`config.mk`:
```
export PLATFORM = asap7
export DESIGN_NAME = uart_calc_fsm
export DESIGN_NICKNAME = d
export VERILOG_FILES = /design/src/rtl/uart_calc_fsm.sv
export SDC_FILE = /design/constraint.sdc
export NUM_CORES = 1
export LEC_CHECK = 0
export BUFFER_PORTS_ARGS = -buffer_cell BUFx2_ASAP7_75t_R
export CAP_MARGIN = 40
export CORE_UTILIZATION = 60
export CORNER = BC
export DETAILED_ROUTE_END_ITERATION = 8
export PLACE_DENSITY = 0.81
export SLEW_MARGIN = 15
export SYNTH_ARGS = -nofsm -noshare
export SYNTH_HDL_FRONTEND = slang
export SYNTH_SLANG_ARGS = --single-unit
```
`constraint.sdc`:
```
# times in ps, capacitances in fF
create_clock -name clk_i -period 922 [get_ports clk_i]
set_input_delay 184.4 -clock clk_i [delete_from_list [all_inputs] [get_ports clk_i]]
set_output_delay 184.4 -clock clk_i [all_outputs]
set_load 1 [all_outputs]
```
`src/rtl/uart_calc_fsm.sv`:
```
// Command/response controller: parses "<op><hex digits>\r\n" from a UART RX stream, updates an accumulator,
// and answers with a ROM message, the accumulator in hex and CR LF. Optional inter-byte timeout: UART_CALC_TIMEOUT_EN.
module uart_calc_fsm #(
  parameter int               OPD_DIGITS = 8,
  parameter int               ACC_W      = 92,
  parameter logic [ACC_W-1:0] ACC_INIT   = ACC_W'(8),
  parameter int               TO_CYCLES  = 1000000
) (
  input  logic             clk_i,
  input  logic             rstn_i,
  input  logic             rx_valid_i,
  input  logic [9:0]       rx_data_i,
  output logic             tx_valid_o,
  output logic [7:0]       tx_data_o,
  input  logic             tx_ready_i,
  output logic [2:0]       msg_id_o,
  output logic [5:0]       msg_idx_o,
  input  logic [7:0]       msg_data_i,
  input  logic             msg_last_i,
  output logic             busy_o,
  output logic [ACC_W-1:0] acc_o
);

  localparam int OPD_W      = 4 * OPD_DIGITS;
  localparam int RES_DIGITS = (ACC_W + 3) / 4;
  localparam int PAD_W      = 4 * RES_DIGITS;
  localparam int DIG_W      = $clog2(OPD_DIGITS + 1);
  localparam int RES_W      = $clog2(RES_DIGITS + 1);

  typedef enum logic [2:0] {
    S_IDLE, S_RDIG, S_RCR, S_RLF, S_TMSG, S_TRES, S_TCR, S_TLF
  } state_e;

  typedef enum logic [1:0] {OP_NOP, OP_ADD, OP_SUB, OP_XOR} op_e;

  state_e           state_q, state_d;
  op_e              op_q, op_d;
  logic [OPD_W-1:0] operand_q, operand_d;
  logic [DIG_W-1:0] digCnt_q, digCnt_d;
  logic [ACC_W-1:0] acc_q, acc_d;
  logic [2:0]       msgId_q, msgId_d;
  logic [5:0]       msgIdx_q, msgIdx_d;
  logic [RES_W-1:0] resIdx_q, resIdx_d;

  logic [7:0]       rxByte;
  logic             rxFrame, rxParity, rxState, rxTake, fmtErr;
  logic [2:0]       errCode;
  logic [4:0]       dec;
  logic             busy, hs;
  logic [ACC_W-1:0] opExt, accNext;
  logic [PAD_W-1:0] accShift;
  logic [3:0]       resNib;

  // Returns {valid, nibble}; letters map via their low nibble plus 9.
  function automatic logic [4:0] hexDecode(input logic [7:0] c);
    hexDecode = 5'b0;
    if (c >= 8'h30 && c <= 8'h39)
      hexDecode = {1'b1, c[3:0]};
    else if ((c >= 8'h41 && c <= 8'h46) || (c >= 8'h61 && c <= 8'h66))
      hexDecode = {1'b1, c[3:0] + 4'd9};
  endfunction

  function automatic logic [7:0] hexEncode(input logic [3:0] n);
    if (n < 4'd10) hexEncode = {4'h3, n};
    else           hexEncode = 8'h37 + {4'h0, n};
  endfunction

  assign rxByte   = rx_data_i[7:0];
  assign rxParity = rx_data_i[8];
  assign rxFrame  = rx_data_i[9];
  assign rxState  = (state_q inside {S_IDLE, S_RDIG, S_RCR, S_RLF});
  assign rxTake   = rx_valid_i && rxState;
  assign busy     = (state_q inside {S_TMSG, S_TRES, S_TCR, S_TLF});
  assign hs       = busy && tx_ready_i;
  assign dec      = hexDecode(rxByte);

  always_comb begin
    if (rxFrame && rxParity) errCode = 3'd4;
    else if (rxFrame)        errCode = 3'd3;
    else if (rxParity)       errCode = 3'd2;
    else                     errCode = 3'd1;
  end

  if (OPD_W >= ACC_W) begin : gOpTrunc
    assign opExt = operand_q[ACC_W-1:0];
  end else begin : gOpExt
    assign opExt = {{(ACC_W-OPD_W){1'b0}}, operand_q};
  end

  always_comb begin
    accNext = acc_q;
    case (op_q)
      OP_ADD:  accNext = acc_q + opExt;
      OP_SUB:  accNext = acc_q - opExt;
      OP_XOR:  accNext = acc_q ^ opExt;
      default: accNext = acc_q;
    endcase
  end

  assign accShift = PAD_W'(acc_q) >> (4 * (RES_DIGITS - 1 - int'(resIdx_q)));
  assign resNib   = accShift[3:0];

`ifdef UART_CALC_TIMEOUT_EN
  localparam int TO_W = $clog2(TO_CYCLES + 1);

  logic [TO_W-1:0] toCnt_q, toCnt_d;
  logic            toFire;

  // Counts idle cycles while mid-line; any received byte restarts it.
  always_comb begin
    toCnt_d = '0;
    toFire  = 1'b0;
    if ((state_q inside {S_RDIG, S_RCR, S_RLF}) && !rx_valid_i) begin
      if (toCnt_q == TO_W'(TO_CYCLES - 1)) toFire = 1'b1;
      else                                 toCnt_d = toCnt_q + TO_W'(1);
    end
  end

  always_ff @(posedge clk_i or negedge rstn_i) begin
    if (!rstn_i) toCnt_q <= '0;
    else         toCnt_q <= toCnt_d;
  end
`else
  if (TO_CYCLES > 0) begin : gNoTimeout
  end
`endif

  always_comb begin
    state_d   = state_q;
    op_d      = op_q;
    operand_d = operand_q;
    digCnt_d  = digCnt_q;
    acc_d     = acc_q;
    msgId_d   = msgId_q;
    msgIdx_d  = msgIdx_q;
    resIdx_d  = resIdx_q;
    fmtErr    = 1'b0;

    case (state_q)
      S_IDLE: if (rx_valid_i) begin
        case (rxByte)
          8'h2B:   begin op_d = OP_ADD; state_d = S_RDIG; end
          8'h2D:   begin op_d = OP_SUB; state_d = S_RDIG; end
          8'h5E:   begin op_d = OP_XOR; state_d = S_RDIG; end
          8'h3D:   begin op_d = OP_NOP; state_d = S_RCR;  end
          default: fmtErr = 1'b1;
        endcase
      end
      S_RDIG: if (rx_valid_i) begin
        if (dec[4]) begin
          operand_d = (operand_q << 4) | OPD_W'(dec[3:0]);
          if (digCnt_q == DIG_W'(OPD_DIGITS - 1)) begin
            digCnt_d = '0;
            state_d  = S_RCR;
          end else begin
            digCnt_d = digCnt_q + DIG_W'(1);
          end
        end else begin
          fmtErr = 1'b1;
        end
      end
      S_RCR: if (rx_valid_i) begin
        if (rxByte == 8'h0D) state_d = S_RLF;
        else                 fmtErr  = 1'b1;
      end
      S_RLF: if (rx_valid_i) begin
        if (rxByte == 8'h0A) begin
          acc_d     = accNext;
          operand_d = '0;
          op_d      = OP_NOP;
          msgId_d   = 3'd0;
          msgIdx_d  = 6'd0;
          state_d   = S_TMSG;
        end else begin
          fmtErr = 1'b1;
        end
      end
      S_TMSG: if (hs) begin
        if (msg_last_i) begin
          msgIdx_d = 6'd0;
          resIdx_d = '0;
          state_d  = (msgId_q == 3'd0) ? S_TRES : S_TCR;
        end else begin
          msgIdx_d = msgIdx_q + 6'd1;
        end
      end
      S_TRES: if (hs) begin
        if (resIdx_q == RES_W'(RES_DIGITS - 1)) begin
          resIdx_d = '0;
          state_d  = S_TCR;
        end else begin
          resIdx_d = resIdx_q + RES_W'(1);
        end
      end
      S_TCR: if (hs) state_d = S_TLF;
      S_TLF: if (hs) state_d = S_IDLE;
      default: state_d = S_IDLE;
    endcase

    // Line errors override whatever the byte would otherwise have done, including an LF commit.
    if (rxTake && (rxFrame || rxParity || fmtErr)) begin
      acc_d     = acc_q;
      operand_d = '0;
      digCnt_d  = '0;
      op_d      = OP_NOP;
      msgId_d   = errCode;
      msgIdx_d  = 6'd0;
      state_d   = S_TMSG;
    end
`ifdef UART_CALC_TIMEOUT_EN
    if (toFire) begin
      operand_d = '0;
      digCnt_d  = '0;
      op_d      = OP_NOP;
      msgId_d   = 3'd5;
      msgIdx_d  = 6'd0;
      state_d   = S_TMSG;
    end
`endif
  end

  always_ff @(posedge clk_i or negedge rstn_i) begin
    if (!rstn_i) begin
      state_q   <= S_IDLE;
      op_q      <= OP_NOP;
      operand_q <= '0;
      digCnt_q  <= '0;
      acc_q     <= ACC_INIT;
      msgId_q   <= 3'd0;
      msgIdx_q  <= 6'd0;
      resIdx_q  <= '0;
    end else begin
      state_q   <= state_d;
      op_q      <= op_d;
      operand_q <= operand_d;
      digCnt_q  <= digCnt_d;
      acc_q     <= acc_d;
      msgId_q   <= msgId_d;
      msgIdx_q  <= msgIdx_d;
      resIdx_q  <= resIdx_d;
    end
  end

  // Byte source follows the state directly, so it holds still for as long as the transmitter stalls.
  always_comb begin
    tx_data_o = 8'h00;
    case (state_q)
      S_TMSG:  tx_data_o = msg_data_i;
      S_TRES:  tx_data_o = hexEncode(resNib);
      S_TCR:   tx_data_o = 8'h0D;
      S_TLF:   tx_data_o = 8'h0A;
      default: tx_data_o = 8'h00;
    endcase
  end

  assign tx_valid_o = busy;
  assign busy_o     = busy;
  assign msg_id_o   = msgId_q;
  assign msg_idx_o  = msgIdx_q;
  assign acc_o      = acc_q;

endmodule

```
==> results of run 1 <==
cell families after synthesis:
logic type               synth area share (%)
buffers and inverters                    8.33
other                                  0.0171
flip-flops                               21.8
XOR/XNOR                                 12.9
AND/OR/NAND/NOR                          29.4
adder cells (fa/ha/maj)                  1.16
AO/OA/AOI/OAI                            26.4
critical path: stages (launching register included):
cell and delay (ps):
DFFASRHQNx1 81, INVx1 62, AND2x2 46, AO22x1 26, OA21x2 18, OR4x1 26, OA211x2 27, INVx1 6
AO21x1 19, INVx1 11, AND2x2 19, AND3x1 14, OA21x2 16, AO21x1 16, BUFx2 15
placed cells by master (no fill, tap or decap), drive strengths merged, types with 34 or more instances in the layout:
master,netlist,layout
NOR2,77,77
AND4,103,103
AO32,60,60
NAND2,126,126
XNOR2,186,186
BUF,169,168
OR4,34,34
OR2,47,47
INV,189,201
TIEHI,1,147
OA21,103,103
OA211,64,64
OAI21,62,62
OR3,69,69
DFFASRHQN,147,147
AO21,193,193
AND2,173,173
AND3,111,111
layer usage:
layer  GRT usage [%]  share of wire [%]  vias up
M1                 -                  -     7700
M2              36.2                 31    11900
M3              32.2                 49     2200
M4              5.21                 16      230
M5              4.29                3.4       12
M6                 0               0.10        0
M7                 0                  0        -
through the flow:
step / std cells / utilization (%)
finish: 2441 / 64.3
global route: 2441 / 64.3
CTS: 2438 / 64.1
detailed placement: 2406 / 62.9
global placement: 2399 / 62.6
floorplan: 2277 / -
final cells by class:
class | instances | area (um^2) | share of cell area, %
Clock buffer | 19 | 3.67 | 1.35
Clock inverter | 13 | 1.39 | 0.510
Timing Repair Buffer | 149 | 12.6 | 4.65
Tie cell | 147 | 6.43 | 2.37
Sequential cell | 147 | 55.7 | 20.5
Inverter | 189 | 8.27 | 3.05
Multi-Input combinational cell | 1625 | 179 | 65.9
Tap cell | 152 | 4.43 | 1.63
path summary, 6_finish.rpt:
path                                 to         from
max                        tx_data_o[1]  resIdx_q[0]
min                         digCnt_q[3]  digCnt_q[3]
max reg2reg                   acc_o[84]      op_q[1]
min reg2reg                 digCnt_q[3]  digCnt_q[3]
max in group asynchronous   resIdx_q[4]       rstn_i
min in group asynchronous     acc_o[88]       rstn_i
sequential cells by signal (all words and copies together) (netlist names):
signal	flops
acc_o	92
msg_idx_o	6
digCnt_q	4
operand_q	32
resIdx_q	5
state_q	3
msg_id_o	3
op_q	2
==> impl_metrics.toml, run 1 <==
[timing]
fmax_mhz = 1490
finClkSkew_ps = 5.56
post-route-period-util_pct = 72.6
setup_tns_ps = 0
worst_slew_pin_slew_ps = 196
hold_violations = 0
setup_viol = 0
max_slew_margin_pct = 38.8
post-route-min-period_ps = 669
rsz0062_at_grt = "no"
whs_ps = 44.7
timing.final.ws_setup_ps = 253
maxSlewViolCount = 0

[worst_setup_path]
cp-start-kind = "flip-flop"
crit_type = "flip-flop to output port"
endpoint_kind = "output port"
reg2reg_depth = 16
regToRegSetupSlack_ps = 274
worst-path-max-fanout = 16
critPathRequiredTime_ps = 738
crit_arrival_ps = 485

[layout]
drive_gt1_share_pct = 36.3
area_growth_pct = 6.10
final_area_um2 = 271
fin_nets = 2300
nFillCells = 2226
antenna_cells = 0

[route]
route.m4.wl_mm = 1.10
m3WireLength_mm = 3.41
wirelength_mm = 6.91
wl_m2_mm = 2.17
routedWlPerCell_um = 2.83
detail_route.vias_per_cell = 9.03
drc = 0
drt_first_pass_iters = 7
drtIter0Drc = 760
num_vias = 22000
ant_nets = 0

[placement]
gp_congestion = 0.654
io_buffer_count = 133
dpl_worst_slack_ps = 260
hpwl_mm = 5.29
place_area_um2 = 266

[yosys]
syn_inst = 2131
yosysTopAreaCell = "DFFASRHQNx1"
syn_area_um2 = 256
synth_area_leaders = "DFFASRHQNx1 22%, XNOR2x2 11%, AO21x1 6.5%, AND2x2 5.9%, BUFx2 4.4%"
synth_ff_type = "DFFASRHQNx1"
ys_async_sr_fraction_pct = 100
syn-mean-instance-area_um2 = 0.120
synth_most_common_cell = "AO21x1"
ys_warn_count = 1
synth_cell_types = 54
synth_top_area_share_pct = 21.8
ys_seq_area_share_pct = 21.8
ys_top_cells_by_count = "190 x AO21x1, 189 x INVx1, 179 x XNOR2x2, 172 x AND2x2, 154 x BUFx2"
synth_seq_cells = 147

[clock_tree]
clock_sinks = 147
cts-root-buf = "BUFx4"
cts_tree = "done"
ctsHoldBuffers = 0
worstSkewPairLatency_ps = 70
ctsResizeCount = 0
h-tree-depth = 4
cts_buffer_depth = 2
clk_pin_slew_ps = 13
numCtsBuffers = 17
postCtsSetupRepairBufs = 0

[floorplan]
core_um2 = 422
start_util_pct = 60.6
rows = 76
ios = 134
die_width_um = 22.6
dieHeight_um = 22.6
die_area_um2 = 513

[global_route]
grt_util_all_layers_pct = 16.0
grt_pass1_vias = 19000
grt_pass1_wl_mm = 10.3
grt_max_degree = 104
gr-total-overflow = 0

[run_status]
status = "completed"

[flow_run]
maxCapViolCount = 0

[min_path]
min_path_cells = 2
min_path_type = "flip-flop to flip-flop"
Power of run 1 is not shown: default switching activity piles up to over one toggle a cycle in this logic, so the estimate is an artifact.
==> run 2, diff against run 1 <==
--- a/config.mk
+++ b/config.mk
@@ -7,10 +7,10 @@
 export LEC_CHECK = 0
 export BUFFER_PORTS_ARGS = -buffer_cell BUFx2_ASAP7_75t_R
 export CAP_MARGIN = 40
-export CORE_UTILIZATION = 60
+export CORE_UTILIZATION = 56
 export CORNER = BC
 export DETAILED_ROUTE_END_ITERATION = 8
-export PLACE_DENSITY = 0.81
+export PLACE_DENSITY = 0.8
 export SLEW_MARGIN = 15
 export SYNTH_ARGS = -nofsm -noshare
 export SYNTH_HDL_FRONTEND = slang
==> constraint.sdc (replaced) <==
# times in ps, capacitances in fF
create_clock -name clk_i -period 590 [get_ports clk_i]
set_input_delay 118 -clock clk_i [delete_from_list [all_inputs] [get_ports clk_i]]
set_output_delay 118 -clock clk_i [all_outputs]
set_load 1 [all_outputs]
==> run 2 against run 1 <==
Register-to-register slack worse by 210 ps. First-iteration DRC count decreased by 1.7%. Via count barely moved. Design area rose by 0.69%. Non-clock buffer count increased by 12. Clock skew up 4.9 ps. Cell count up 0.57%. Utilization shrank 3.5 points. Global-route usage shrank 1.1 points. Critical path depth stayed put. Clock-buffer cell count grew 3.
==> impl_metrics.toml, run 2 (synthesis gave the netlist of run 1 again) <==
[run_status]
status = "completed"

[timing]
fmax_mhz = 1780
setup_viol = 0
rsz0062_at_grt = "no"
maxSlewViolCount = 0
post-route-min-period_ps = 561
max_slew_margin_pct = 53.7
whs_ps = 45.4
post-route-period-util_pct = 95.1
setup_tns_ps = 0
worst_slew_pin_slew_ps = 148
hold_violations = 0
finClkSkew_ps = 10.4

[route]
drc = 0
routed.top_layer = "M6"
route.m4.wl_mm = 1.12
routedWlPerCell_um = 2.82
drt_first_pass_iters = 4
num_vias = 22000
m3WireLength_mm = 3.43
detail_route.vias_per_cell = 8.98
wl_m2_mm = 2.17
wirelength_mm = 6.93
ant_nets = 0
drtIter0Drc = 747

[clock_tree]
cts_buffer_depth = 2
clk_pin_slew_ps = 10
postCtsSetupRepairBufs = 0
worstSkewPairLatency_ps = 67
numCtsBuffers = 17
cts-root-buf = "BUFx8"
ctsResizeCount = 0
cts_tree = "done"
clock_sinks = 147
ctsHoldBuffers = 0
h-tree-depth = 4

[worst_setup_path]
crit_start = "resIdx_q[0]"
timing.rr.start = "operand_q[4]"
worst-path-max-fanout = 18
regToRegSetupSlack_ps = 61
crit_type = "flip-flop to output port"
critPathMaxStageDelay_ps = 82
cpMostUsedCell = "INVx1"
reg2reg_depth = 15
crit_slowest_cell = "DFFASRHQNx1"
critPathRequiredTime_ps = 472
crit_arrival_ps = 443
crit_end = "tx_data_o[1]"
reg2reg_to = "acc_o[84]"
cp_num_buf_inv = 4
path_depth = 14
endpoint_kind = "output port"
crit_chain = "INVx1 > AND2x2 > AO22x1 > OA21x2 > OR4x1 > OA211x2 > INVx1 > AO21x1 > INVx1 > AND2x2 > AND3x1 > OA21x2 > AO21x1 > BUFx2"
cp-start-kind = "flip-flop"
cp_top_family = "compound AO/OA/AOI/OAI gates"

[global_route]
grt_pass1_vias = 19000
grt_pass1_wl_mm = 10.4
grt_util_all_layers_pct = 14.8
gr-total-overflow = 0
grt_max_degree = 52

[layout]
post-route-util_pct = 60.8
nFillCells = 2393
drive_gt1_share_pct = 36.6
antenna_cells = 0
final_cell_mix = "190 x AO21x1, 189 x INVx1, 179 x XNOR2x2"
seq_area_um2 = 55.7
layout_commonest_cell = "AO21x1"
fin_nets = 2312
largest_reg_flops = 92
area_growth_pct = 6.83
multi_input_area_um2 = 179

[min_path]
min_path_type = "flip-flop to flip-flop"

[flow_run]
maxCapViolCount = 0

[floorplan]
start_util_pct = 56.9
die_width_um = 23.4
dieHeight_um = 23.4
ios = 134
rows = 78
die_area_um2 = 546
core_um2 = 449

[placement]
hpwl_mm = 5.38
gp_congestion = 0.670
io_buffer_count = 133
==> run 2: final cells by class <==
class / instances / area share, %
clock buffer: 22 / 2.19
timing repair buffer: 161 / 4.68
multi-input combinational: 1625 / 65.5
clock inverter: 8 / 0.240
tie: 147 / 2.35
tap: 156 / 1.66
inverter: 189 / 3.02
sequential: 147 / 20.4
==> run 2: through the flow <==
step | setup WS, ps | area, um^2 | instances
2_1_floorplan | 110 | 262 | 2277
3_3_place_gp | 86.2 | 266 | 2421
3_5_place_dp | 78.0 | 267 | 2425
4_1_cts | 31.8 | 273 | 2455
5_1_grt | 14.8 | 273 | 2455
6_report | 29.2 | 273 | 2455
==> run 2: worst min path at each step <==
| stage | from | endpoint | slack [ps] | cells past startpoint |
|---|---|---|---|---|
| 2_1_floorplan | digCnt_q[3] | digCnt_q[3] | 42 | 2 |
| 3_3_place_gp | digCnt_q[3] | digCnt_q[3] | 44 | 2 |
| 3_5_place_dp | digCnt_q[3] | digCnt_q[3] | 45 | 2 |
| 4_1_cts | digCnt_q[3] | digCnt_q[3] | 46 | 2 |
| 5_1_grt | operand_q[0] | operand_q[0] | 48 | 1 |
| 6_report | digCnt_q[3] | digCnt_q[3] | 45 | 2 |
==> run 2: routing by layer <==
metal,vias to the layer above,track usage [%]
M1,7719,-
M2,11900,34.0
M7,-,0
M6,0,0
M3,2170,30.2
M4,213,4.54
M5,6,3.48
==> run 2: worst reg2reg max path: cells and delay by family, from the launching register on <==
| kind | cells | stage delay [ps] |
|---|---|---|
| buffers and inverters | 1 | 50 |
| flip-flops | 1 | 67 |
| XOR/XNOR | 1 | 16 |
| AO/OA/AOI/OAI | 4 | 98 |
| AND/OR/NAND/NOR | 9 | 275 |
Power of run 2 is left out for the same reason.
==> run 3, diff against run 2 <==
--- a/config.mk
+++ b/config.mk
@@ -5,12 +5,13 @@
 export SDC_FILE = /design/constraint.sdc
 export NUM_CORES = 1
 export LEC_CHECK = 0
+export ABC_AREA = 1
 export BUFFER_PORTS_ARGS = -buffer_cell BUFx2_ASAP7_75t_R
 export CAP_MARGIN = 40
 export CORE_UTILIZATION = 56
 export CORNER = BC
 export DETAILED_ROUTE_END_ITERATION = 8
-export PLACE_DENSITY = 0.8
+export PLACE_DENSITY = 0.79
 export SLEW_MARGIN = 15
 export SYNTH_ARGS = -nofsm -noshare
 export SYNTH_HDL_FRONTEND = slang
==> run 3 against run 2 <==
Hold slack worse by 5.1 ps. Fmax shrank 1.3%. Setup slack worse by 7.1 ps. Highest routed layer unchanged. Via count increased by 11%.
==> impl_metrics.toml, run 3 <==
[layout]
largest_reg_flops = 92
final_cell_mix = "387 x INVx1, 314 x NOR2x1, 296 x NAND2x1"
final_area_um2 = 321
area_growth_pct = 7.62
fin_nets = 2921
drive_gt1_share_pct = 26.1
nFillCells = 2821
layout_commonest_cell = "INVx1"
antenna_cells = 0

[route]
wirelength_mm = 7.97
num_vias = 24400
drt_first_pass_iters = 6
routedWlPerCell_um = 2.59
detail_route.vias_per_cell = 7.94
ant_nets = 0
drtIter0Drc = 431
drc = 0

[timing]
worst_slew_pin_slew_ps = 171
setup_viol = 0
maxSlewViolCount = 0
max_slew_margin_pct = 46.5
whs_ps = 40.3
timing.final.ws_setup_ps = 22.1
post-route-period-util_pct = 96.3
hold_violations = 0
setup_tns_ps = 0
post-route-min-period_ps = 568
fmax_mhz = 1760
rsz0062_at_grt = "no"
finClkSkew_ps = 6.37

[flow_run]
maxCapViolCount = 0

[global_route]
gr-total-overflow = 0
grt_util_all_layers_pct = 15.4
grt_pass1_wl_mm = 12.0
grt_pass1_vias = 21700
grt_max_degree = 71

[run_status]
status = "completed"

[clock_tree]
cts_buffer_depth = 2
numCtsBuffers = 17
h-tree-depth = 4
clk_pin_slew_ps = 10
clock_sinks = 147
ctsHoldBuffers = 0
worstSkewPairLatency_ps = 64
postCtsSetupRepairBufs = 0
cts-root-buf = "BUFx8"
ctsResizeCount = 0
cts_tree = "done"

[placement]
io_buffer_count = 133
dpl_worst_slack_ps = 91.1
place_area_um2 = 314
gp_congestion = 0.650
hpwl_mm = 6.61

[yosys]
synth_ff_type = "DFFASRHQNx1"
syn_inst = 2669
synth_area_leaders = "DFFASRHQNx1 19%, AOI21x1 10%, NOR2x1 9.2%, NAND2x1 8.7%, XOR2x2 8.4%"
syn-mean-instance-area_um2 = 0.112
ys_async_sr_fraction_pct = 100
synth_seq_cells = 147
yosysTopAreaCell = "DFFASRHQNx1"
ys_warn_count = 1
ys_seq_area_share_pct = 18.7
ys_top_cells_by_count = "387 x INVx1, 314 x NOR2x1, 296 x NAND2x1, 255 x AOI21x1, 219 x AO21x1"
synth_most_common_cell = "INVx1"
synth_cell_types = 47
syn_area_um2 = 298
synth_top_area_share_pct = 18.7

[floorplan]
dieHeight_um = 25.1
start_util_pct = 56.5
ios = 134
rows = 85
core_um2 = 528
die_width_um = 25.1
die_area_um2 = 629

[worst_setup_path]
crit_arrival_ps = 450
cp-start-kind = "flip-flop"
endpoint_kind = "output port"
critPathRequiredTime_ps = 472
worst-path-max-fanout = 22
crit_type = "flip-flop to output port"

[min_path]
min_path_type = "flip-flop to flip-flop"
-- run 3: final cells by class --
| class | count | area [um^2] | share of cell area [%] |
|---|---|---|---|
| clock buffer | 22 | 6.31 | 1.97 |
| clock inverter | 9 | 0.816 | 0.255 |
| inverter | 404 | 17.9 | 5.59 |
| multi-input combinational | 2028 | 217 | 67.6 |
| sequential | 147 | 55.7 | 17.4 |
| tap | 170 | 4.96 | 1.55 |
| tie | 147 | 6.43 | 2.00 |
| timing repair buffer | 152 | 11.8 | 3.69 |
-- run 3: logic make-up (layout without fill, tap and decap cells) --
logic type,Yosys count,in the layout,synth area share [%]
buffers and inverters,493,587,8.57
AND/OR/NAND/NOR,981,981,30.8
AO/OA/AOI/OAI,841,841,30.8
flip-flops,147,147,18.7
XOR/XNOR,202,202,10.9
adder cells (fa/ha/maj),4,4,0.201
other,1,147,0.0147
-- run 3: path summary, 6_finish.rpt --
path | from | to | slack (ps) | depth (start not counted)
max | resIdx_q[0] | tx_data_o[1] | 22 | 15
min in group asynchronous | rstn_i | acc_o[61] | 71 | 1
max reg2reg | op_q[1] | acc_o[91] | 82 | 20
max in group asynchronous | rstn_i | acc_o[3] | 414 | 2
min | msg_id_o[0] | msg_id_o[0] | 40 | 1
min reg2reg | msg_id_o[0] | msg_id_o[0] | 40 | 1
-- run 3: through the flow --
| step | std cells | utilization (%) |
|---|---|---|
| 6_report | 3079 | 60.8 |
| 3_3_place_gp | 3048 | 59.4 |
| 4_1_cts | 3079 | 60.8 |
| 3_5_place_dp | 3048 | 59.4 |
| 2_1_floorplan | 2815 | - |
| 5_1_grt | 3079 | 60.8 |
-- run 3: critical path, cell delays in order, from the launching register on --
cell and delay (ps):
DFFASRHQNx1 39, BUFx3 27, NOR2x1 41, AND2x2 45, NOR2x1 31, INVx1 26, OR4x1 30, AO21x1 15
AND2x2 14, AO21x1 20, INVx1 11, AOI21x1 13, AND2x2 20, XNOR2x2 18, AO21x1 16, BUFx2 14
-- run 3: routing by layer --
| layer | wire [um] | global-route usage, % | vias up |
|---|---|---|---|
| M4 | 1180 | 4.27 | 207 |
| M3 | 3950 | 31.8 | 1996 |
| M7 | 0 | 0 | - |
| M2 | 2610 | 35.6 | 13300 |
| M1 | - | - | 8912 |
| M5 | 231 | 3.20 | 12 |
| M6 | 9 | 0 | 0 |
Power of run 3 is left out for the same reason.
